The PDK used here is ASAP7 with modified .lib files: the timing, capacitance and power values were changed, while the .lef, .gds and wire RC files are unchanged. All results below are for the modified .lib, and differ from what the original PDK gives.

**config.mk**
```make
export PLATFORM = asap7
export DESIGN_NAME = instr_fetch_flat
export DESIGN_NICKNAME = d
export VERILOG_FILES = /design/src/rtl/instr_fetch_pkg.sv /design/src/rtl/instr_fetch_if.sv /design/src/rtl/instr_fetch_fifo.sv /design/src/rtl/instr_fetch.sv /design/src/flat_wrapper.sv
export SDC_FILE = /design/constraint.sdc
export NUM_CORES = 1
export LEC_CHECK = 0
export BC_NLDM_LIB_FILES = /design/modified/asap7sc7p5t_AO_RVT_FF_nldm_211120.lib /design/modified/asap7sc7p5t_INVBUF_RVT_FF_nldm_220122.lib /design/modified/asap7sc7p5t_OA_RVT_FF_nldm_211120.lib /design/modified/asap7sc7p5t_SIMPLE_RVT_FF_nldm_211120.lib /design/modified/asap7sc7p5t_SEQ_RVT_FF_nldm_220123.lib
export BUFFER_PORTS_ARGS = -buffer_cell BUFx2_ASAP7_75t_R
export CAP_MARGIN = 40
export CORE_MARGIN = 2.5
export CORE_UTILIZATION = 53
export CORNER = BC
export DETAILED_ROUTE_END_ITERATION = 7
export GPL_ROUTABILITY_DRIVEN = 1
export GPL_TIMING_DRIVEN = 0
export PLACE_DENSITY = 0.79
export SLEW_MARGIN = 20
export SYNTH_ARGS = -nofsm -noshare
export SYNTH_HDL_FRONTEND = slang
export SYNTH_SLANG_ARGS = --single-unit
```
**constraint.sdc**
```tcl
# times in ps, capacitances in fF
create_clock -name i_clk -period 220 [get_ports i_clk]
set_input_delay 44 -clock i_clk [delete_from_list [all_inputs] [get_ports i_clk]]
set_output_delay 44 -clock i_clk [all_outputs]
set_load 5 [all_outputs]
```
**src/rtl/instr_fetch_pkg.sv**
```systemverilog
// Shared types for the fetch front end: PC, fetch beat, exception tag and
// the output entry handed to the aligner.
package instr_fetch_pkg;

    typedef logic [31:0] program_counter_t;
    typedef logic [63:0] fetch_data_t;

    typedef enum logic [3:0] {
        EXCEPT_INSTR_MISALIGNED   = 4'd0,
        EXCEPT_INSTR_ACCESS_FAULT = 4'd1
    } except_code_e;

    typedef struct packed {
        logic         valid;
        except_code_e code;
    } except_t;

    typedef struct packed {
        program_counter_t pc;
        fetch_data_t      data;
        except_t          exc;
    } fetch_entry_t;

    typedef enum logic {
        ST_FETCH = 1'b0,
        ST_HALT  = 1'b1
    } fetch_state_e;

    function automatic program_counter_t line_addr(input program_counter_t pc);
        return {pc[31:3], 3'b000};
    endfunction

    // Wraps naturally from 32'hFFFF_FFF8 to 32'h0000_0000.
    function automatic program_counter_t next_line(input program_counter_t pc);
        return {pc[31:3] + 29'd1, 3'b000};
    endfunction

endpackage

```
**src/rtl/instr_fetch_if.sv**
```systemverilog
// Instruction memory port: valid/ready request, in-order response without
// backpressure. The fetch unit is the master.
interface instr_fetch_if;
    import instr_fetch_pkg::*;

    logic             req_valid;
    program_counter_t req_addr;
    logic             req_ready;
    logic             resp_valid;
    fetch_data_t      resp_data;
    logic             resp_error;

    modport master (
        output req_valid, req_addr,
        input  req_ready, resp_valid, resp_data, resp_error
    );

    modport slave (
        input  req_valid, req_addr,
        output req_ready, resp_valid, resp_data, resp_error
    );

endinterface

```
**src/rtl/instr_fetch_fifo.sv**
```systemverilog
// Small synchronous FIFO with clear; head is presented combinationally.
module fetch_fifo #(
    parameter int DEPTH = 2,
    parameter int WIDTH = 8
) (
    input  logic                         i_clk,
    input  logic                         i_rst_n,
    input  logic                         i_clear,
    input  logic                         i_push,
    input  logic [WIDTH-1:0]             i_data,
    input  logic                         i_pop,
    output logic [WIDTH-1:0]             o_data,
    output logic [$clog2(DEPTH+1)-1:0]   o_count
);
    localparam int CW = $clog2(DEPTH + 1);
    localparam int PW = (DEPTH > 1) ? $clog2(DEPTH) : 1;

    logic [WIDTH-1:0] mem_q [DEPTH];
    logic [PW-1:0]    wr_q, rd_q;
    logic [CW-1:0]    cnt_q;
    logic             do_push, do_pop;

    function automatic logic [PW-1:0] ptr_inc(input logic [PW-1:0] p);
        return (p == PW'(DEPTH - 1)) ? '0 : p + PW'(1);
    endfunction

    assign do_pop  = i_pop && (cnt_q != '0);
    assign do_push = i_push && ((cnt_q != CW'(DEPTH)) || do_pop);

    always_ff @(posedge i_clk) begin
        if (!i_rst_n || i_clear) begin
            wr_q  <= '0;
            rd_q  <= '0;
            cnt_q <= '0;
        end else begin
            if (do_push) wr_q <= ptr_inc(wr_q);
            if (do_pop)  rd_q <= ptr_inc(rd_q);
            cnt_q <= cnt_q + CW'(do_push) - CW'(do_pop);
        end
    end

    // Storage is zeroed on reset so an idle head reads as all-zero.
    always_ff @(posedge i_clk) begin
        if (!i_rst_n) begin
            for (int i = 0; i < DEPTH; i++) mem_q[i] <= '0;
        end else if (do_push && !i_clear) begin
            mem_q[wr_q] <= i_data;
        end
    end

    assign o_data  = mem_q[rd_q];
    assign o_count = cnt_q;

endmodule

```
**src/rtl/instr_fetch.sv**
```systemverilog
// Fetch producer: owns the PC, issues line requests under a credit limit,
// buffers responses for the aligner and handles flush and fetch exceptions.
module instr_fetch
    import instr_fetch_pkg::*;
#(
    parameter program_counter_t RESET_PC  = 32'h8000_0000,
    parameter int               BUF_DEPTH = 2
) (
    input  logic                 i_clk,
    input  logic                 i_rst_n,
    input  logic                 i_stall,
    input  logic                 i_flush,
    input  program_counter_t     i_redirect_pc,
    instr_fetch_if.master        mem,
    output logic                 o_valid,
    output program_counter_t     o_pc,
    output fetch_data_t          o_data,
    output except_t              o_except
);
    localparam int CW = $clog2(BUF_DEPTH + 1);
    localparam int EW = $bits(fetch_entry_t);
    localparam int PCW = $bits(program_counter_t);

    fetch_state_e     state_q, state_d;
    program_counter_t pc_q, pc_d;
    logic [CW-1:0]    inflight_q, inflight_d, drop_q, drop_d;
    logic [CW-1:0]    out_count, pc_count;
    logic [CW:0]      credit_used;
    logic             req_valid, accept, mis_push;
    logic             resp_take, err_push, out_push, out_pop, pc_pop;
    program_counter_t resp_pc;
    fetch_entry_t     push_entry, head;

    assign credit_used = {1'b0, inflight_q} + {1'b0, out_count};
    assign accept      = req_valid && mem.req_ready;
    // A response in the flush cycle belongs to the discarded stream.
    assign resp_take   = mem.resp_valid && !i_flush && (drop_q == '0);
    assign err_push    = resp_take && mem.resp_error;
    assign out_push    = resp_take || mis_push;
    assign out_pop     = o_valid && !i_stall;
    assign pc_pop      = resp_take && (pc_count != '0);

    always_ff @(posedge i_clk) begin
        if (!i_rst_n) state_q <= ST_FETCH;
        else          state_q <= state_d;
    end

    always_comb begin
        state_d = state_q;
        if (i_flush)                    state_d = ST_FETCH;
        else if (err_push || mis_push)  state_d = ST_HALT;
    end

    // Request and misaligned-trap decisions; both silenced while in reset.
    always_comb begin
        req_valid = 1'b0;
        mis_push  = 1'b0;
        if (i_rst_n && (state_q == ST_FETCH) && !i_flush) begin
            if (pc_q[1:0] == 2'b00)
                req_valid = credit_used < (CW+1)'(BUF_DEPTH);
            else
                mis_push  = (inflight_q == '0) && (out_count != CW'(BUF_DEPTH));
        end
    end

    assign mem.req_valid = req_valid;
    assign mem.req_addr  = line_addr(pc_q);

    assign inflight_d = inflight_q + CW'(accept) - CW'(mem.resp_valid);

    // Flush or a fault turns every still-outstanding request into a drop.
    always_comb begin
        drop_d = drop_q;
        if (i_flush || err_push)
            drop_d = inflight_d;
        else if (mem.resp_valid && (drop_q != '0))
            drop_d = drop_q - CW'(1);
    end

    always_comb begin
        pc_d = pc_q;
        if (i_flush)     pc_d = i_redirect_pc;
        else if (accept) pc_d = next_line(pc_q);
    end

    always_ff @(posedge i_clk) begin
        if (!i_rst_n) begin
            pc_q       <= RESET_PC;
            inflight_q <= '0;
            drop_q     <= '0;
        end else begin
            pc_q       <= pc_d;
            inflight_q <= inflight_d;
            drop_q     <= drop_d;
        end
    end

    always_comb begin
        push_entry = '0;
        if (mis_push) begin
            push_entry.pc  = pc_q;
            push_entry.exc = '{valid: 1'b1, code: EXCEPT_INSTR_MISALIGNED};
        end else begin
            push_entry.pc = resp_pc;
            if (mem.resp_error)
                push_entry.exc = '{valid: 1'b1, code: EXCEPT_INSTR_ACCESS_FAULT};
            else
                push_entry.data = mem.resp_data;
        end
    end

    fetch_fifo #(.DEPTH(BUF_DEPTH), .WIDTH(EW)) u_out_fifo (
        .i_clk   (i_clk),
        .i_rst_n (i_rst_n),
        .i_clear (i_flush),
        .i_push  (out_push),
        .i_data  (push_entry),
        .i_pop   (out_pop),
        .o_data  (head),
        .o_count (out_count)
    );

    // PCs of live requests; dropped requests have already been cleared out.
    fetch_fifo #(.DEPTH(BUF_DEPTH), .WIDTH(PCW)) u_pc_fifo (
        .i_clk   (i_clk),
        .i_rst_n (i_rst_n),
        .i_clear (i_flush || err_push),
        .i_push  (accept),
        .i_data  (pc_q),
        .i_pop   (pc_pop),
        .o_data  (resp_pc),
        .o_count (pc_count)
    );

    assign o_valid  = (out_count != '0);
    assign o_pc     = head.pc;
    assign o_data   = head.data;
    assign o_except = head.exc;

endmodule

```
**src/flat_wrapper.sv**
```systemverilog
// flat-port wrapper written by rule: the top's interface ports become plain ports
module instr_fetch_flat import instr_fetch_pkg::*;
#(
    parameter program_counter_t RESET_PC  = 32'h8000_0000,
    parameter int               BUF_DEPTH = 2
)
  (i_clk, i_rst_n, i_stall, i_flush, i_redirect_pc, o_valid, o_pc, o_data, o_except, mem_req_valid, mem_req_addr, mem_req_ready, mem_resp_valid, mem_resp_data, mem_resp_error);
  instr_fetch_if mem_i ();
  input  logic i_clk;
  input  logic i_rst_n;
  input  logic i_stall;
  input  logic i_flush;
  input  program_counter_t i_redirect_pc;
  output logic o_valid;
  output program_counter_t o_pc;
  output fetch_data_t o_data;
  output except_t o_except;
  output wire logic [$bits(mem_i.req_valid)-1:0] mem_req_valid;
  output wire logic [$bits(mem_i.req_addr)-1:0] mem_req_addr;
  input wire logic [$bits(mem_i.req_ready)-1:0] mem_req_ready;
  input wire logic [$bits(mem_i.resp_valid)-1:0] mem_resp_valid;
  input wire logic [$bits(mem_i.resp_data)-1:0] mem_resp_data;
  input wire logic [$bits(mem_i.resp_error)-1:0] mem_resp_error;
  assign mem_req_valid = mem_i.req_valid;
  assign mem_req_addr = mem_i.req_addr;
  assign mem_i.req_ready = mem_req_ready;
  assign mem_i.resp_valid = mem_resp_valid;
  assign mem_i.resp_data = mem_resp_data;
  assign mem_i.resp_error = mem_resp_error;
  instr_fetch #(.RESET_PC(RESET_PC), .BUF_DEPTH(BUF_DEPTH)) u_core (.i_clk(i_clk), .i_rst_n(i_rst_n), .i_stall(i_stall), .i_flush(i_flush), .i_redirect_pc(i_redirect_pc), .mem(mem_i), .o_valid(o_valid), .o_pc(o_pc), .o_data(o_data), .o_except(o_except));
endmodule
```
**asap7_excerpts/config.mk**
```make
# Excerpt of asap7/config.mk
# A value set with ?= is a default, which the design's own settings replace.
export DONT_USE_CELLS          = *x1p*_ASAP7* *xp*_ASAP7*
export DONT_USE_CELLS          += SDF* ICG*
export IO_PLACER_H             ?= M4
export IO_PLACER_V             ?= M5
export PLACE_DENSITY ?= 0.60
export MIN_ROUTING_LAYER       ?= M2
export MIN_CLK_ROUTING_LAYER   ?= M4
export MAX_ROUTING_LAYER       ?= M7
```
**asap7_excerpts/tech.lef**
```lef
# Excerpt of asap7/lef/asap7_tech_1x_201209.lef
LAYER M1
  TYPE ROUTING ;
  DIRECTION VERTICAL ;
  PITCH 0.036 ;
  WIDTH 0.018 ;
END M1
LAYER M2
  TYPE ROUTING ;
  DIRECTION HORIZONTAL ;
  WIDTH 0.018 ;
  PITCH 0.045 0.036 ;
END M2
LAYER M3
  TYPE ROUTING ;
  DIRECTION VERTICAL ;
  PITCH 0.036 ;
  WIDTH 0.018 ;
END M3
LAYER M4
  TYPE ROUTING ;
  DIRECTION HORIZONTAL ;
  PITCH 0.048 ;
  WIDTH 0.024 ;
END M4
LAYER M5
  TYPE ROUTING ;
  DIRECTION VERTICAL ;
  PITCH 0.048 ;
  WIDTH 0.024 ;
END M5
LAYER M6
  TYPE ROUTING ;
  DIRECTION HORIZONTAL ;
  PITCH 0.064 ;
  WIDTH 0.032 ;
END M6
LAYER M7
  TYPE ROUTING ;
  DIRECTION VERTICAL ;
  PITCH 0.064 ;
  WIDTH 0.032 ;
  TYPE ROUTING ;
  DIRECTION VERTICAL ;
END M7
# Excerpt of asap7/lef/asap7sc7p5t_28_R_1x_220121a.lef
SITE asap7sc7p5t
  CLASS CORE ;
  SIZE 0.054 BY 0.270 ;
END asap7sc7p5t
```
**asap7_excerpts/setRC.tcl**
```tcl
# Excerpt of asap7/setRC.tcl
# kohm/um and fF/um, for estimates until the routed wires are extracted.
set_layer_rc -layer M2 -resistance 4.62311E-02 -capacitance 1.84542E-01
set_layer_rc -layer M3 -resistance 3.63251E-02 -capacitance 1.53955E-01
set_layer_rc -layer M4 -resistance 2.03083E-02 -capacitance 1.89434E-01
set_layer_rc -layer M5 -resistance 1.93005E-02 -capacitance 1.71593E-01
set_layer_rc -layer M6 -resistance 1.18619E-02 -capacitance 1.76146E-01
set_layer_rc -layer M7 -resistance 1.25311E-02 -capacitance 1.47030E-01
set_wire_rc -signal -resistance 3.23151E-02 -capacitance 1.73323E-01
set_wire_rc -clock -resistance 5.13971E-02 -capacitance 1.44549E-01
```
**asap7_excerpts/modified/cells.lib**
```liberty
/* modified .lib: these are not the original PDK's values */
/* An excerpt, not the whole library; the values are the modified ones that the flow read. Cells:
   for some kinds of gate, the type with the most total area after synthesis of the first run. Some
   cells of the worst setup path after synthesis of the first run are included. Delay tables are
   given for some arcs of that path, cut to the rows and columns near its slews and loads. Of an
   arc's conditions, only those that set its delay on the path are kept. Further tables are
   examples, with their first few index points only. Units and nominal conditions, the same in each
   file, are given once. Everything else is left out. */
/* /design/modified/asap7sc7p5t_AO_RVT_FF_nldm_211120.lib (modified) */
library (asap7sc7p5t_AO_RVT_FF_nldm_211120) {
  delay_model : table_lookup;
  capacitive_load_unit (1,ff);
  leakage_power_unit : "1pW";
  time_unit : "1ps";
  voltage_unit : "1V";
  nom_voltage : 0.77;
  lu_table_template (delay_template_7x7_x1) {
    variable_1 : input_net_transition;
    variable_2 : total_output_net_capacitance;
  }
  cell (AO21x1_ASAP7_75t_R) {
    area : 0.08748;
    leakage_power () {
      value : 92.6771;
    }
    pin (Y) {
      direction : output;
      function : "(A1 * A2) + (B)";
      max_capacitance : 46.08;
    }
    pin (A1) {
      direction : input;
      capacitance : 0.589008;
    }
    pin (A2) {
      direction : input;
      capacitance : 0.602464;
    }
    pin (B) {
      direction : input;
      capacitance : 0.60274;
    }
  }
  cell (AO21x2_ASAP7_75t_R) {
    area : 0.10206;
    pin (Y) {
      direction : output;
      function : "(A1 * A2) + (B)";
      max_capacitance : 92.16;
      timing () {
        related_pin : "B";
        timing_sense : positive_unate;
        timing_type : combinational;
        when : "(!A1 * A2)";
        cell_rise (delay_template_7x7_x1) {
          index_1 ("5, 10, 20");
          index_2 ("2.88, 5.76, 11.52");
          values ( \
            "12.3953, 15.965, 22.77", \
            "13.7785, 17.3506, 24.1649", \
            "16.0735, 19.6569, 26.4656" \
          );
        }
      }
    }
    pin (A1) {
      direction : input;
      capacitance : 0.588653;
    }
    pin (A2) {
      direction : input;
      capacitance : 0.60378;
    }
    pin (B) {
      direction : input;
      capacitance : 0.60402;
    }
  }
  cell (AO32x2_ASAP7_75t_R) {
    area : 0.13122;
    pin (Y) {
      direction : output;
      function : "(A1 * A2 * A3) + (B1 * B2)";
      max_capacitance : 92.16;
      timing () {
        related_pin : "A2";
        timing_sense : positive_unate;
        timing_type : combinational;
        when : "(A1 * A3 * !B1 * !B2)";
        cell_rise (delay_template_7x7_x1) {
          index_1 ("5, 10");
          index_2 ("1.44, 2.88, 5.76");
          values ( \
            "18.2712, 20.8052, 25.0239", \
            "19.2056, 21.7407, 25.9486" \
          );
        }
      }
    }
    pin (A1) {
      direction : input;
      capacitance : 0.533826;
    }
    pin (A2) {
      direction : input;
      capacitance : 0.446067;
    }
    pin (A3) {
      direction : input;
      capacitance : 0.491354;
    }
    pin (B1) {
      direction : input;
      capacitance : 0.462991;
    }
    pin (B2) {
      direction : input;
      capacitance : 0.421449;
    }
  }
}
/* /design/modified/asap7sc7p5t_INVBUF_RVT_FF_nldm_220122.lib (modified) */
library (asap7sc7p5t_INVBUF_RVT_FF_nldm_211120) {
  lu_table_template (delay_template_7x7_x1) {
    variable_1 : input_net_transition;
    variable_2 : total_output_net_capacitance;
  }
  power_lut_template (power_template_7x7_x1) {
    variable_1 : input_transition_time;
    variable_2 : total_output_net_capacitance;
  }
  cell (BUFx2_ASAP7_75t_R) {
    area : 0.0729;
    leakage_power () {
      value : 78.2807;
    }
    pin (Y) {
      direction : output;
      function : "A";
      max_capacitance : 92.16;
      internal_power () {
        related_pin : "A";
        rise_power (power_template_7x7_x1) {
          index_1 ("5, 10, 20");
          index_2 ("1.44, 2.88, 5.76");
          values ( \
            "0.205029, 0.214386, 0.224317", \
            "0.198892, 0.20704, 0.216494", \
            "0.193682, 0.199374, 0.204438" \
          );
        }
      }
    }
    pin (A) {
      direction : input;
      capacitance : 0.738614;
    }
  }
  cell (BUFx6f_ASAP7_75t_R) {
    area : 0.1458;
    pin (Y) {
      direction : output;
      function : "A";
      max_capacitance : 184.32;
      timing () {
        related_pin : "A";
        timing_sense : positive_unate;
        timing_type : combinational;
        cell_rise (delay_template_7x7_x1) {
          index_1 ("5, 10, 20, 40");
          index_2 ("2.88, 5.76, 11.52");
          values ( \
            "9.72625, 11.2041, 13.7597", \
            "11.097, 12.5674, 15.1009", \
            "13.3026, 14.7901, 17.3345", \
            "16.3243, 17.8534, 20.4616" \
          );
        }
      }
    }
    pin (A) {
      direction : input;
      capacitance : 1.70644;
    }
  }
  cell (INVx1_ASAP7_75t_R) {
    area : 0.04374;
    leakage_power () {
      value : 33.2685;
    }
    pin (Y) {
      direction : output;
      function : "!A";
      max_capacitance : 46.08;
      timing () {
        related_pin : "A";
        timing_sense : negative_unate;
        timing_type : combinational;
        cell_rise (delay_template_7x7_x1) {
          index_1 ("5, 10, 20");
          index_2 ("0.72, 1.44, 2.88");
          values ( \
            "5.0451, 6.96343, 10.7198", \
            "6.48081, 8.59696, 12.3364", \
            "8.51261, 11.3235, 15.7528" \
          );
        }
      }
    }
    pin (A) {
      direction : input;
      capacitance : 0.670042;
    }
  }
}
/* /design/modified/asap7sc7p5t_OA_RVT_FF_nldm_211120.lib (modified) */
library (asap7sc7p5t_OA_RVT_FF_nldm_211120) {
  lu_table_template (delay_template_7x7_x1) {
    variable_1 : input_net_transition;
    variable_2 : total_output_net_capacitance;
  }
  cell (OA21x2_ASAP7_75t_R) {
    area : 0.10206;
    leakage_power () {
      value : 123.129;
    }
    pin (Y) {
      direction : output;
      function : "(A1 * B) + (A2 * B)";
      max_capacitance : 92.16;
      timing () {
        related_pin : "A1";
        timing_sense : positive_unate;
        timing_type : combinational;
        cell_rise (delay_template_7x7_x1) {
          index_1 ("5, 10, 20");
          index_2 ("1.44, 2.88");
          values ( \
            "11.5195, 13.3833", \
            "12.5959, 14.4601", \
            "14.6596, 16.5046" \
          );
        }
      }
    }
    pin (A1) {
      direction : input;
      capacitance : 0.754396;
    }
    pin (A2) {
      direction : input;
      capacitance : 0.791158;
    }
    pin (B) {
      direction : input;
      capacitance : 0.776312;
    }
  }
}
/* /design/modified/asap7sc7p5t_SIMPLE_RVT_FF_nldm_211120.lib (modified) */
library (asap7sc7p5t_SIMPLE_RVT_FF_nldm_250407) {
  lu_table_template (delay_template_7x7) {
    variable_1 : input_net_transition;
    variable_2 : total_output_net_capacitance;
  }
  power_lut_template (power_template_7x7) {
    variable_1 : input_transition_time;
    variable_2 : total_output_net_capacitance;
  }
  cell (AND2x2_ASAP7_75t_R) {
    area : 0.08748;
    cell_leakage_power : 78.595;
    leakage_power () {
      value : 78.595;
    }
    pin (Y) {
      direction : output;
      function : "(A * B)";
      max_capacitance : 92.16;
    }
    pin (A) {
      direction : input;
      capacitance : 0.531595;
    }
    pin (B) {
      direction : input;
      capacitance : 0.54239;
    }
  }
  cell (AND2x4_ASAP7_75t_R) {
    area : 0.1458;
    pin (Y) {
      direction : output;
      function : "(A * B)";
      max_capacitance : 184.32;
      timing () {
        related_pin : "B";
        timing_sense : positive_unate;
        timing_type : combinational;
        cell_rise (delay_template_7x7) {
          index_1 ("10, 20, 40");
          index_2 ("2.88, 5.76");
          values ( \
            "17.6772, 20.5182", \
            "20.6163, 23.4741", \
            "24.4366, 27.3342" \
          );
        }
      }
    }
    pin (A) {
      direction : input;
      capacitance : 1.06059;
    }
    pin (B) {
      direction : input;
      capacitance : 1.02206;
    }
  }
  cell (NAND2x1_ASAP7_75t_R) {
    area : 0.08748;
    cell_leakage_power : 120.488;
    leakage_power () {
      value : 120.488;
    }
    pin (Y) {
      direction : output;
      function : "(!A) + (!B)";
      max_capacitance : 46.08;
      timing () {
        related_pin : "A";
        timing_sense : negative_unate;
        timing_type : combinational;
        cell_rise (delay_template_7x7) {
          index_1 ("5, 10, 20");
          index_2 ("0.72, 1.44, 2.88");
          values ( \
            "7.44474, 9.36691, 13.1033", \
            "9.01822, 10.9519, 14.7137", \
            "11.8025, 14.1033, 18.0134" \
          );
        }
      }
      internal_power () {
        related_pin : "B";
        rise_power (power_template_7x7) {
          index_1 ("5, 10");
          index_2 ("0.72, 1.44, 2.88");
          values ( \
            "0.202014, 0.220866, 0.238116", \
            "0.184248, 0.200605, 0.21963" \
          );
        }
      }
    }
    pin (A) {
      direction : input;
      capacitance : 1.04661;
    }
    pin (B) {
      direction : input;
      capacitance : 1.04813;
    }
  }
  cell (NOR2x1_ASAP7_75t_R) {
    area : 0.08748;
    cell_leakage_power : 41.2856;
    leakage_power () {
      value : 41.2856;
    }
    pin (Y) {
      direction : output;
      function : "(!A * !B)";
      max_capacitance : 46.08;
      timing () {
        related_pin : "A";
        timing_sense : negative_unate;
        timing_type : combinational;
        cell_rise (delay_template_7x7) {
          index_1 ("5, 10, 20");
          index_2 ("0.72, 1.44");
          values ( \
            "5.76612, 7.3715", \
            "6.80184, 8.45846", \
            "8.13618, 10.1113" \
          );
        }
      }
    }
    pin (A) {
      direction : input;
      capacitance : 1.38359;
    }
    pin (B) {
      direction : input;
      capacitance : 1.40232;
    }
  }
  cell (OR3x1_ASAP7_75t_R) {
    area : 0.08748;
    cell_leakage_power : 64.798;
    leakage_power () {
      value : 64.798;
    }
    pin (Y) {
      direction : output;
      function : "(A) + (B) + (C)";
      max_capacitance : 46.08;
      timing () {
        related_pin : "A";
        timing_sense : positive_unate;
        timing_type : combinational;
        cell_rise (delay_template_7x7) {
          index_1 ("5, 10, 20");
          index_2 ("0.72, 1.44, 2.88");
          values ( \
            "7.78871, 9.41156, 12.4533", \
            "8.88592, 10.5108, 13.5584", \
            "10.3846, 12.0329, 15.1222" \
          );
        }
      }
    }
    pin (A) {
      direction : input;
      capacitance : 0.875951;
    }
    pin (B) {
      direction : input;
      capacitance : 0.821671;
    }
    pin (C) {
      direction : input;
      capacitance : 0.865999;
    }
  }
  cell (TIELOx1_ASAP7_75t_R) {
    area : 0.04374;
    cell_leakage_power : 1.93304;
    leakage_power () {
      value : 1.93304;
    }
    pin (L) {
      direction : output;
      function : "0";
    }
  }
  cell (XNOR2x2_ASAP7_75t_R) {
    area : 0.16038;
    cell_leakage_power : 157.452;
    leakage_power () {
      value : 157.452;
    }
    pin (Y) {
      direction : output;
      function : "(A * B) + (!A * !B)";
      max_capacitance : 92.16;
      timing () {
        related_pin : "A";
        timing_sense : non_unate;
        timing_type : combinational;
        cell_rise (delay_template_7x7) {
          index_1 ("5, 10, 20");
          index_2 ("1.44, 2.88");
          values ( \
            "24.2603, 26.9132", \
            "25.6121, 28.2713", \
            "27.9781, 30.6339" \
          );
        }
      }
    }
    pin (A) {
      direction : input;
      capacitance : 1.33116;
    }
    pin (B) {
      direction : input;
      capacitance : 1.24764;
    }
  }
}
/* /design/modified/asap7sc7p5t_SEQ_RVT_FF_nldm_220123.lib (modified) */
library (asap7sc7p5t_SEQ_RVT_FF_nldm_220123) {
  lu_table_template (delay_template_7x7) {
    variable_1 : input_net_transition;
    variable_2 : total_output_net_capacitance;
  }
  power_lut_template (passive_power_template_7x1) {
    variable_1 : input_transition_time;
  }
  cell (DFFHQNx1_ASAP7_75t_R) {
    area : 0.2916;
    leakage_power () {
      value : 235.089;
    }
    pin (QN) {
      direction : output;
      function : "IQN";
      max_capacitance : 46.08;
      timing () {
        related_pin : "CLK";
        timing_sense : non_unate;
        timing_type : rising_edge;
        cell_rise (delay_template_7x7) {
          index_1 ("5, 10, 20");
          index_2 ("0.72, 1.44, 2.88");
          values ( \
            "32.4047, 35.6028, 40.8316", \
            "33.9147, 37.0745, 42.3093", \
            "36.376, 39.576, 44.8039" \
          );
        }
      }
    }
    pin (CLK) {
      direction : input;
      capacitance : 0.683833;
      internal_power () {
        when : "(!D * !QN)";
        fall_power (passive_power_template_7x1) {
          index_1 ("5, 10");
          values ( \
            "0.693441, 0.687844" \
          );
        }
      }
    }
    pin (D) {
      direction : input;
      capacitance : 0.813968;
    }
    ff (IQN,IQNN) {
      clocked_on : "CLK";
      next_state : "!D";
    }
  }
}
```
Results with the modified .lib:
=== Cells and area after synthesis of the first run, for the excerpt's cell types ===
{| class="wikitable"
|+ Instances and area
! cell !! count !! area (µm²)
|-
| DFFHQNx1 || 307 || 89.521
|-
| BUFx2 || 198 || 14.434
|-
| NAND2x1 || 150 || 13.122
|-
| OA21x2 || 126 || 12.860
|-
| AO21x1 || 145 || 12.685
|-
| AND2x2 || 113 || 9.885
|-
| INVx1 || 212 || 9.273
|-
| OR3x1 || 78 || 6.823
|-
| AO32x2 || 50 || 6.561
|-
| NOR2x1 || 20 || 1.750
|-
| BUFx6f || 8 || 1.166
|-
| XNOR2x2 || 7 || 1.123
|-
| AND2x4 || 2 || 0.292
|-
| AO21x2 || 1 || 0.102
|-
| TIELOx1 || 1 || 0.044
|-
| other types (24) || 429 || 53.304
|-
| all cells || 1847 || 232.945
|}

=== Worst setup path after synthesis of the first run, arc by arc ===
Ideal clock, no wire load.

* Path type: input to register
* Arrival at the input port: 44.0 ps

{| class="wikitable"
|+ Arc by arc
! cell !! pins !! transitions !! slew at the input (ps) !! load capacitance (fF) !! arc delay (ps) !! arrival at the output (ps)
|-
| BUFx6f || A->Y || rise->rise || 0.0 || 6.67 || 10.2 || 54.2
|-
| AND3x1 || C->Y || rise->rise || 8.7 || 0.89 || 20.8 || 75.0
|-
| BUFx3 || A->Y || rise->rise || 12.0 || 6.92 || 16.8 || 91.8
|-
| AND2x4 || B->Y || rise->rise || 14.8 || 4.37 || 20.6 || 112.4
|-
| AO21x2 || B->Y || rise->rise || 12.2 || 2.94 || 14.4 || 126.7
|-
| AND4x1 || C->Y || rise->rise || 11.4 || 2.45 || 32.4 || 159.1
|-
| BUFx6f || A->Y || rise->rise || 23.8 || 10.81 || 17.6 || 176.8
|-
| BUFx6f || A->Y || rise->rise || 12.7 || 4.46 || 12.5 || 189.3
|-
| AO32x2 || A2->Y || rise->rise || 6.9 || 0.81 || 17.5 || 206.8
|}

* Arrival: 206.8 ps
* Required time: 205.4 ps
* Setup slack: -1.4 ps

Results with the modified .lib:
==> results of run 1 <==
-- critical path: stages (launching register included) --
cell      delay, ps
DFFHQNx1         38
BUFx6f           17
BUFx3            15
BUFx4f           15
NAND2x1          13
OA21x2           13
BUFx2            16
-- cell type report --
cell class	instances	area (µm²)	share of cell area [%]
Tie cell	6	0.2624	0.08840
Timing Repair Buffer	474	43.89	14.78
Clock buffer	44	6.809	2.293
Multi-Input combinational cell	1105	119.4	40.21
Buffer	219	21.84	7.357
Clock inverter	18	1.137	0.3831
Tap cell	152	4.432	1.493
Inverter	212	9.375	3.158
Sequential cell	307	89.75	30.23
-- repair_timing --
action                     CTS  global route
gates cloned                11             9
hold buffers               144            18
pin swaps                    7            17
gates resized for setup    399           130
hold endpoints to repair   145            18
setup buffers               25            40
setup endpoints to repair  391           357
-- report_power, final --
part | leakage, nW | switching, mW | internal [mW]
clock | 5.86 | 0.965 | 0.724
combinational | 162 | 0.526 | 0.363
sequential | 79.8 | 0.0393 | 2.07
total | 248 | 1.53 | 3.16
-- registers in the layout, indices dropped and copies added (netlist names), named ones only --
register	cells
u_core.drop_q	2
u_core.u_out_fifo.wr_q	1
u_core.u_out_fifo.mem_q	196
u_core.u_out_fifo.o_count	2
u_core.state_q	1
u_core.pc_q	32
u_core.u_pc_fifo.rd_q	1
u_core.u_out_fifo.rd_q	1
u_core.u_pc_fifo.mem_q	64
u_core.u_pc_fifo.o_count	2
u_core.inflight_q	2
u_core.u_pc_fifo.wr_q	1
-- worst paths after layout --
path	from	endpoint	slack (ps)	cells past startpoint
worst min-delay path	mem_resp_data[60]	u_core.u_out_fifo.mem_q[0][65]$_SDFFCE_PN0P_	4	3
worst max-delay path	register	o_data[13]	-30	6
worst max register to register	u_core.u_out_fifo.o_count[0]$_SDFF_PP0_	u_core.u_pc_fifo.mem_q[0][13]$_SDFFCE_PN0P_	-3	10
worst min register to register	u_core.u_out_fifo.mem_q[0][4]$_SDFFCE_PN0P_	u_core.u_out_fifo.mem_q[0][4]$_SDFFCE_PN0P_	34	1
-- per-layer routing --
layer / track usage [%] / vias up
M1: - / 7409
M2: 24.64 / 10470
M3: 23.13 / 1745
M4: 4.789 / 237
M5: 2.149 / 6
M6: 0 / 6
M7: 0 / -
-- cells in the mapped netlist (2+ instances only) --
cell type / count / area (µm²)
AO221x1: 6 / 0.8748
OR5x1: 9 / 1.050
OAI21x1: 95 / 11.08
NOR2x1: 20 / 1.750
AND5x1: 74 / 8.631
OA211x2: 13 / 1.516
BUFx12f: 2 / 0.5249
OA22x2: 2 / 0.2916
AND2x2: 113 / 9.885
BUFx3: 16 / 1.400
AOI21x1: 6 / 0.6998
XOR2x2: 3 / 0.4811
OR2x2: 7 / 0.6124
INVx1: 212 / 9.273
DFFHQNx1: 307 / 89.52
AO31x2: 32 / 7.465
AO32x1: 33 / 3.849
AO211x2: 2 / 0.4666
OAI22x1: 33 / 4.811
AND4x1: 9 / 0.9185
AO21x1: 145 / 12.68
XNOR2x2: 7 / 1.123
BUFx2: 198 / 14.43
AO22x1: 4 / 0.5249
NAND2x1: 150 / 13.12
OA21x2: 126 / 12.86
AND2x4: 2 / 0.2916
AND3x1: 62 / 5.424
AO32x2: 50 / 6.561
AOI211x1: 4 / 0.6998
BUFx6f: 8 / 1.166
OR4x1: 13 / 1.327
OR3x1: 78 / 6.823
-- cell families (layout without fill, tap and decap cells) --
| kind of cell | Yosys count | count (layout) | share of synthesized area (%) |
|---|---|---|---|
| compound gates | 553 | 554 | 27.78 |
| simple gates | 540 | 541 | 21.58 |
| buf+inv | 436 | 967 | 11.50 |
| flops | 307 | 307 | 38.43 |
| xor+xnor | 10 | 10 | 0.6885 |
| other cells | 1 | 6 | 0.01878 |
-- cells in the final DEF (no fill, tap or decap), drive strengths merged, types with 14 or more instances in the layout --
cell type and n:
OA21 127, OAI21 95, OAI22 33, AND5 74, NAND2 150, OR4 14, INV 230, AND3 62
AO21 146, DFFHQN 307, OR3 78, AO31 32, BUF 737, AND2 116, NOR2 20, AO32 83
-- metrics by stage --
step	total power [mW]	hold slack, ps	TNS [ps]	utilization, %	cell area [µm²]
4_1_cts	4.622	0.0005412	-2235	67.18	288.1
5_1_grt	4.780	0.09889	-3139	69.23	296.9
6_report	4.688	4.395	-2420	69.23	296.9
2_1_floorplan	2.682	33.38	0	-	233.3
3_3_place_gp	2.856	34.05	-6486	59.34	254.5
3_5_place_dp	2.863	34.20	-6856	59.34	254.5
==> run_results.csv, run 1 <==
group,metric,value,unit
die,coreArea,428.8,µm²
route,vias_per_cell,7.833,
route,route.detailed.drc,0,
grt,overflow,0,
clock_network,cts_sinks,307,
worst_hold_path,hold_class,"in2reg",
pwr,ir_worst_vdd,7.903,mV
critical_path,cp-end-kind,"primary output",
final_layout,final.fill_count,1913,
route,routedWlPerCell,2.678,µm
place,io_buffers,230,
die,dieWidth,25.96,µm
route,first_pass_iters,4,
route,wirelength,6794,µm
timing,finalWorstSetupSlack,-29.51,ps
route,vias,19870,
job,drv_cap,0,
timing,finalCriticalPeriod,249.5,ps
die,io_pins,238,
grt,grt_pass1_wl,9829,µm
clock_network,clk_latency,68,ps
synthesis,avgSynthCellArea,0.1261,µm²
clock_network,cts-root-buf,"BUFx4",
clock_network,clk_path_buf_depth,3,
grt,grt_pass1_vias,17510,
timing,timing_hold_violations_final,0,
final_layout,layout.cells.non_filler,2537,
clock_network,htreeDepth,2,
timing,tightest_slew,52.44,ps
timing,fin_skew,5.749,ps
timing,rsz0062_at_grt,"true",
route,wl_m3,3304,µm
critical_path,worstPathRequired,176,ps
final_layout,final_nets,2463,
timing,timing.fmax,4.008,GHz
synthesis,ys_seq_elements,307,
pwr,p_leak,248.1,nW
final_layout,area_growth_syn_to_layout,27.45,%
die,rows,76,
grt,grt_max_degree,13,
critical_path,crit_type,"reg2out",
clock_network,cts_tree,"done",
grt,track_usage,11.28,%
place,place.gp.congestion,0.5770,
pwr,p_per_area,15790,nW/µm²
status,violations,"setup timing",
clock_network,cts_buffers,35,
synthesis,synthArstFlopShare,0,%
timing,slew_viol_final,0,
place,post-dp-hpwl,4639,µm
synthesis,synthesis.instances,1847,
synthesis,yosysSeqAreaShare,38.43,%
route,postRouteAntennaNets,0,
critical_path,worstPathArrival,206,ps
synthesis,ys.flop_type,"DFFHQNx1",
critical_path,critPathMaxFanout,10,
place,dp_cells,2234,
die,fp.dieArea,674.1,µm²
die,initial_core_util,54.32,%
clock_network,clk_pin_slew_worst_paths,12,ps
route,drtIter0Drc,398,
final_layout,antenna_cells,0,
place,place_ws,-38.63,ps
final_layout,drive_above_1_share,49.01,%
timing,relSlewSlack,83.61,%
synthesis,ys_types,39,
synthesis,yosys_warnings,1,
route,wl_m4,1042,µm
die,die_h,25.96,µm
status,status,"finished with violations",
critical_path,worstSetupStartpointType,"register",
route,wl_m2,2237,µm
timing,setup_viol,110,
synthesis,netlist_area,232.9,µm²
timing,fin_crit_sh,113.4,%
No activity file was read; power rests on OpenSTA's default activity.
==> run 2: changes to the inputs <==
SETUP_SLACK_MARGIN = 10.0   (was not set)
Results with the modified .lib:
==> run_results.csv, run 2 (same netlist as run 1, synthesis figures left out) <==
group,metric,value,unit
die,coreArea,428.8,µm²
die,rows,76,
critical_path,cp-end-kind,"primary output",
place,post-dp-hpwl,4611,µm
critical_path,worstPathArrival,204,ps
critical_path,cp_slowest_stage_delay,38,ps
grt,grtUsagem2,23.53,%
final_layout,final_common_cell,"BUFx2",
die,io_pins,238,
route,vias,19810,
critical_path,worstPathRequired,176,ps
clock_network,cts_buffers,35,
worst_hold_path,hold_class,"in2reg",
critical_path,crit_top_cell,"BUFx6f",
timing,relSlewSlack,84.39,%
die,die_h,25.96,µm
route,first_pass_iters,4,
pwr,p_per_area,15390,nW/µm²
final_layout,antenna_cells,0,
critical_path,ff2ff_path_depth,10,
critical_path,crit_type,"reg2out",
die,initial_core_util,54.32,%
clock_network,clk_path_buf_depth,3,
critical_path,path_cells,"BUFx6f, BUFx12f, BUFx6f, NAND2x1, OA21x2, BUFx2",
timing,tightest_slew,49.96,ps
final_layout,design_area,303.1,µm²
route,route.detailed.drc,0,
final_layout,regMostFlops,"u_core.u_out_fifo.mem_q",
grt,busiest_layer,"M2",
critical_path,timing.rr.start,"u_core.u_out_fifo.o_count[0]$_SDFF_PP0_",
critical_path,path_depth,6,
grt,grt_use_m4,4.219,%
worst_hold_path,hold_depth,3,
status,status,"finished with violations",
timing,finalWorstSetupSlack,-27.70,ps
final_layout,final_nets,2461,
clock_network,clk_pin_slew_worst_paths,12,ps
grt,grt_pass1_vias,17430,
place,place.gp.congestion,0.5822,
grt,track_usage,10.84,%
job,drv_cap,0,
grt,grt_use_m3,22.20,%
route,drtIter0Drc,417,
timing,fin_skew,6.303,ps
grt,overflow,0,
place,io_buffers,230,
timing,slew_viol_final,0,
die,dieWidth,25.96,µm
place,dpl_cell_area,254.9,µm²
final_layout,postLayoutCoreUtil,70.69,%
critical_path,crit_family,"buffers and inverters",
final_layout,largest_register_ffs,196,
clock_network,cts-root-buf,"BUFx4",
final_layout,reg_top3,"u_core.u_out_fifo.mem_q: 196 flops, u_core.u_pc_fifo.mem_q: 64 flops, u_core.pc_q: 32 flops",
status,violations,"setup timing",
grt,grt_max_degree,13,
route,wirelength,6891,µm
critical_path,worstSetupStartpointType,"register",
route,vias_per_cell,7.825,
final_layout,drive_above_1_share,51.01,%
critical_path,r2r_end,"u_core.u_out_fifo.mem_q[0][50]$_SDFFCE_PN0P_",
route,routedWlPerCell,2.722,µm
pwr,p_leak,242.5,nW
die,fp.dieArea,674.1,µm²
clock_network,cts_tree,"done",
timing,timing_hold_violations_final,0,
place,dp_cells,2234,
timing,fin_crit_sh,112.6,%
timing,setup_viol,149,
clock_network,cts_sinks,307,
final_layout,layout_common_cells,"441 x BUFx2, 290 x DFFHQNx1, 206 x INVx1, 142 x AO21x1, 139 x NAND2x1",
critical_path,crit_end,"o_pc[29]",
timing,timing.fmax,4.037,GHz
timing,finalCriticalPeriod,247.7,ps
final_layout,area_growth_syn_to_layout,30.12,%
final_layout,layout.cells.non_filler,2532,
route,postRouteAntennaNets,0,
critical_path,critPathMaxFanout,10,
critical_path,cpMaxStageDelayCell,"DFFHQNx1",
timing,rsz0062_at_grt,"true",
clock_network,clk_latency,69,ps
pwr,ir_worst_vdd,7.456,mV
critical_path,crit_buf_inv,4,
clock_network,htreeDepth,2,
grt,grt_pass1_wl,9487,µm
critical_path,ff2ff_setup_slack,-7,ps
## run 2: worst min-delay path by stage
stage,from,to
6_report,i_redirect_pc[13],u_core.pc_q[13]$_SDFFE_PN0P_
5_1_grt,i_redirect_pc[3],u_core.pc_q[3]$_SDFFE_PN0P_
4_1_cts,mem_resp_data[16],u_core.u_out_fifo.mem_q[0][21]$_SDFFCE_PN0P_
3_5_place_dp,u_core.u_out_fifo.mem_q[0][77]$_SDFFCE_PN0P_,u_core.u_out_fifo.mem_q[0][77]$_SDFFCE_PN0P_
3_3_place_gp,u_core.u_out_fifo.mem_q[0][81]$_SDFFCE_PN0P_,u_core.u_out_fifo.mem_q[0][81]$_SDFFCE_PN0P_
2_1_floorplan,u_core.u_out_fifo.mem_q[0][100]$_SDFFCE_PN0P_,u_core.u_out_fifo.mem_q[0][100]$_SDFFCE_PN0P_
## run 2: final cells by class
class	count	area, µm²
Multi-Input combinational cell	1104	128.2
Fill cell	1814	125.7
Tie cell	6	0.2624
Inverter	212	9.608
Sequential cell	307	89.77
Buffer	224	23.68
Tap cell	152	4.432
Clock inverter	19	1.064
Clock buffer	40	6.401
Timing Repair Buffer	468	39.73
## run 2: per-stage QoR
stage	setup TNS (ps)	setup WS, ps	total power [mW]	hold WS [ps]
CTS	-2149	-27.78	4.531	0.02617
floorplan	0	0.09814	2.688	33.38
detailed placement	-6349	-34.17	2.867	34.27
global route	-3043	-32.80	4.756	0.04544
finish	-2378	-27.70	4.664	2.633
global placement	-6056	-33.42	2.862	34.03
## run 2: worst min-delay path, delay by kind of cell
family | cells | cell delay (ps)
buffers and inverters | 2 | 20
AOI/OAI and AO/OA | 1 | 16
## run 2: power breakdown
group | internal (mW) | total (mW) | switching [mW]
Combinational | 0.377 | 0.924 | 0.548
Sequential | 2.07 | 2.11 | 0.0431
Clock | 0.690 | 1.63 | 0.936
Total | 3.14 | 4.66 | 1.53
## run 2: per-layer routing
layer,wire [µm],vias up,part of all wire [%]
M7,0,-,0
M6,0,0,0
M5,242,4,3.5
M4,1022,220,15
M3,3368,1624,49
M2,2257,10560,33
M1,-,7400,-
## run 2: what timing repair did
| item | in CTS | in global routing |
|---|---|---|
| hold buffers | 139 | 7 |
| setup buffers | 23 | 40 |
| hold endpoints to repair | 142 | 7 |
| gates cloned | 4 | 26 |
| pin swaps | 8 | 170 |
| endpoints found under the setup margin | 410 | 393 |
| gates resized for setup | 172 | 303 |
==> run 3: changes to the inputs <==
CTS_CLUSTER_SIZE = 20   (was not set)
SKIP_LAST_GASP = 1   (was not set)
Results with the modified .lib:
==> run_results.csv, run 3 (same netlist as run 1, synthesis figures left out) <==
group,metric,value,unit
timing,tns,-2261,ps
final_layout,final.fill_count,1835,
place,io_buffers,230,
final_layout,regArea,89.77,µm²
final_layout,layout_common_cells,"452 x BUFx2, 290 x DFFHQNx1, 214 x INVx1, 155 x BUFx3, 142 x AO21x1",
final_layout,regMostFlops,"u_core.u_out_fifo.mem_q",
timing,tightest_slew,51.04,ps
route,route.detailed.drc,0,
timing,slew_viol_final,0,
critical_path,crit_top_cell,"BUFx2",
timing,finalWorstSetupSlack,-27.29,ps
critical_path,worstPathRequired,176,ps
timing,timing.fmax,4.044,GHz
grt,grt_max_degree,13,
final_layout,design_area,303.6,µm²
clock_network,cts_buffers,35,
final_layout,layout.cells.non_filler,2568,
critical_path,timing.rr.start,"u_core.u_out_fifo.o_count[0]$_SDFF_PP0_",
place,post-dp-hpwl,4611,µm
route,postRouteAntennaNets,0,
place,place_ws,-34.17,ps
timing,finalCriticalPeriod,247.3,ps
pwr,p_leak,243.9,nW
die,die_h,25.96,µm
grt,grt_pass1_vias,17430,
timing,fin_skew,5.649,ps
die,io_pins,238,
final_layout,postLayoutCoreUtil,70.80,%
worst_hold_path,hold_class,"in2reg",
route,wirelength,6851,µm
timing,timing_hold_violations_final,0,
die,coreArea,428.8,µm²
die,fp.dieArea,674.1,µm²
place,place.gp.congestion,0.5822,
timing,relSlewSlack,84.05,%
route,first_pass_iters,4,
place,dpl_cell_area,254.9,µm²
status,status,"finished with violations",
die,dieWidth,25.96,µm
pwr,ir_worst_vdd,9.956,mV
clock_network,clk_latency,69,ps
critical_path,path_cells,"BUFx6f, BUFx2, NAND2x1, OA21x2, BUFx2",
grt,overflow,0,
pwr,total_power,4.674,mW
grt,track_usage,10.81,%
critical_path,worstPathArrival,203,ps
route,vias_per_cell,7.776,
timing,rsz0062_at_grt,"true",
critical_path,crit_type,"reg2out",
die,initial_core_util,54.32,%
pwr,p_per_area,15390,nW/µm²
final_layout,final_common_cell,"BUFx2",
final_layout,multi_input_area,126.9,µm²
critical_path,ff2ff_setup_slack,-9,ps
critical_path,critPathMaxFanout,10,
clock_network,cts_sinks,307,
worst_hold_path,hold_start,"mem_resp_data[37]",
critical_path,cp-end-kind,"primary output",
timing,setup_viol,139,
clock_network,cts_tree,"done",
critical_path,worstSetupStartpointType,"register",
critical_path,cp_slowest_stage_delay,38,ps
clock_network,htreeDepth,2,
grt,grt_pass1_wl,9468,µm
clock_network,cts-root-buf,"BUFx4",
final_layout,area_growth_syn_to_layout,30.34,%
place,dp_cells,2234,
timing,holdWs,4.013,ps
timing,fin_crit_sh,112.4,%
clock_network,clk_pin_slew_worst_paths,12,ps
route,routedWlPerCell,2.668,µm
final_layout,largest_register_ffs,196,
job,drv_cap,0,
final_layout,reg_top3,"u_core.u_out_fifo.mem_q: 196 flops, u_core.u_pc_fifo.mem_q: 64 flops, u_core.pc_q: 32 flops",
status,violations,"setup timing",
final_layout,final_nets,2497,
final_layout,antenna_cells,0,
critical_path,cpMaxStageDelayCell,"DFFHQNx1",
die,rows,76,
route,vias,19970,
final_layout,drive_above_1_share,51.08,%
clock_network,clk_path_buf_depth,3,
route,drtIter0Drc,462,
run 3: changes by cell type in the layout (fill, tap and decap cells not counted):
cell and delta:
INVx2 -7, BUFx6f -14, INVx3 -1, NOR2x1 +1, BUFx2 +11, BUFx4f -9, INVx1 +8, AND5x2 -7
NOR2x2 -1, BUFx3 +48, AND5x1 +7
run 3: final timing paths:
path                                                   to  cells after the start
max                                            o_data[13]                      5
min          u_core.u_out_fifo.mem_q[0][42]$_SDFFCE_PN0P_                      3
max reg2reg  u_core.u_out_fifo.mem_q[1][51]$_SDFFCE_PN0P_                     11
min reg2reg  u_core.u_out_fifo.mem_q[0][86]$_SDFFCE_PN0P_                      1
run 3: timing repair:
action,in CTS,in global routing
gates resized for setup,99,317
pin swaps,6,152
setup endpoints to repair,410,393
hold endpoints to repair,142,7
cloned,4,25
setup buffers,23,75
hold buffers,141,7
run 3: layout make-up:
| class | count | area share (%) |
|---|---|---|
| repair buffers | 504 | 13.76 |
| flip-flops and latches | 307 | 29.57 |
| well taps | 152 | 1.460 |
| inverters | 212 | 3.121 |
| tie cells | 6 | 0.08644 |
| plain buffers | 224 | 7.751 |
| multi-input cells | 1104 | 41.79 |
| clock inverters | 19 | 0.3506 |
| clock buffers | 40 | 2.108 |
run 3: worst max-delay path: cells and delay by family (launching register included):
family	cells	cell delay [ps]
and+or+nand+nor	1	15
AOI/OAI and AO/OA	1	13
DFF	1	38
buffers and inverters	3	58
run 3: metal layers:
layer	share of wire (%)	up-vias	wire [µm]	track usage [%]
M7	0	-	0	0
M3	49	1654	3351	21.96
M4	15	217	1034	4.367
M2	32	10620	2215	23.46
M6	0	0	0	0
M5	3.6	4	249	2.787
M1	-	7472	-	-
run 3: power by group:
part / internal (mW) / switching, mW
logic: 0.386 / 0.554
registers: 2.07 / 0.0360
clock network: 0.690 / 0.936
total: 3.15 / 1.53
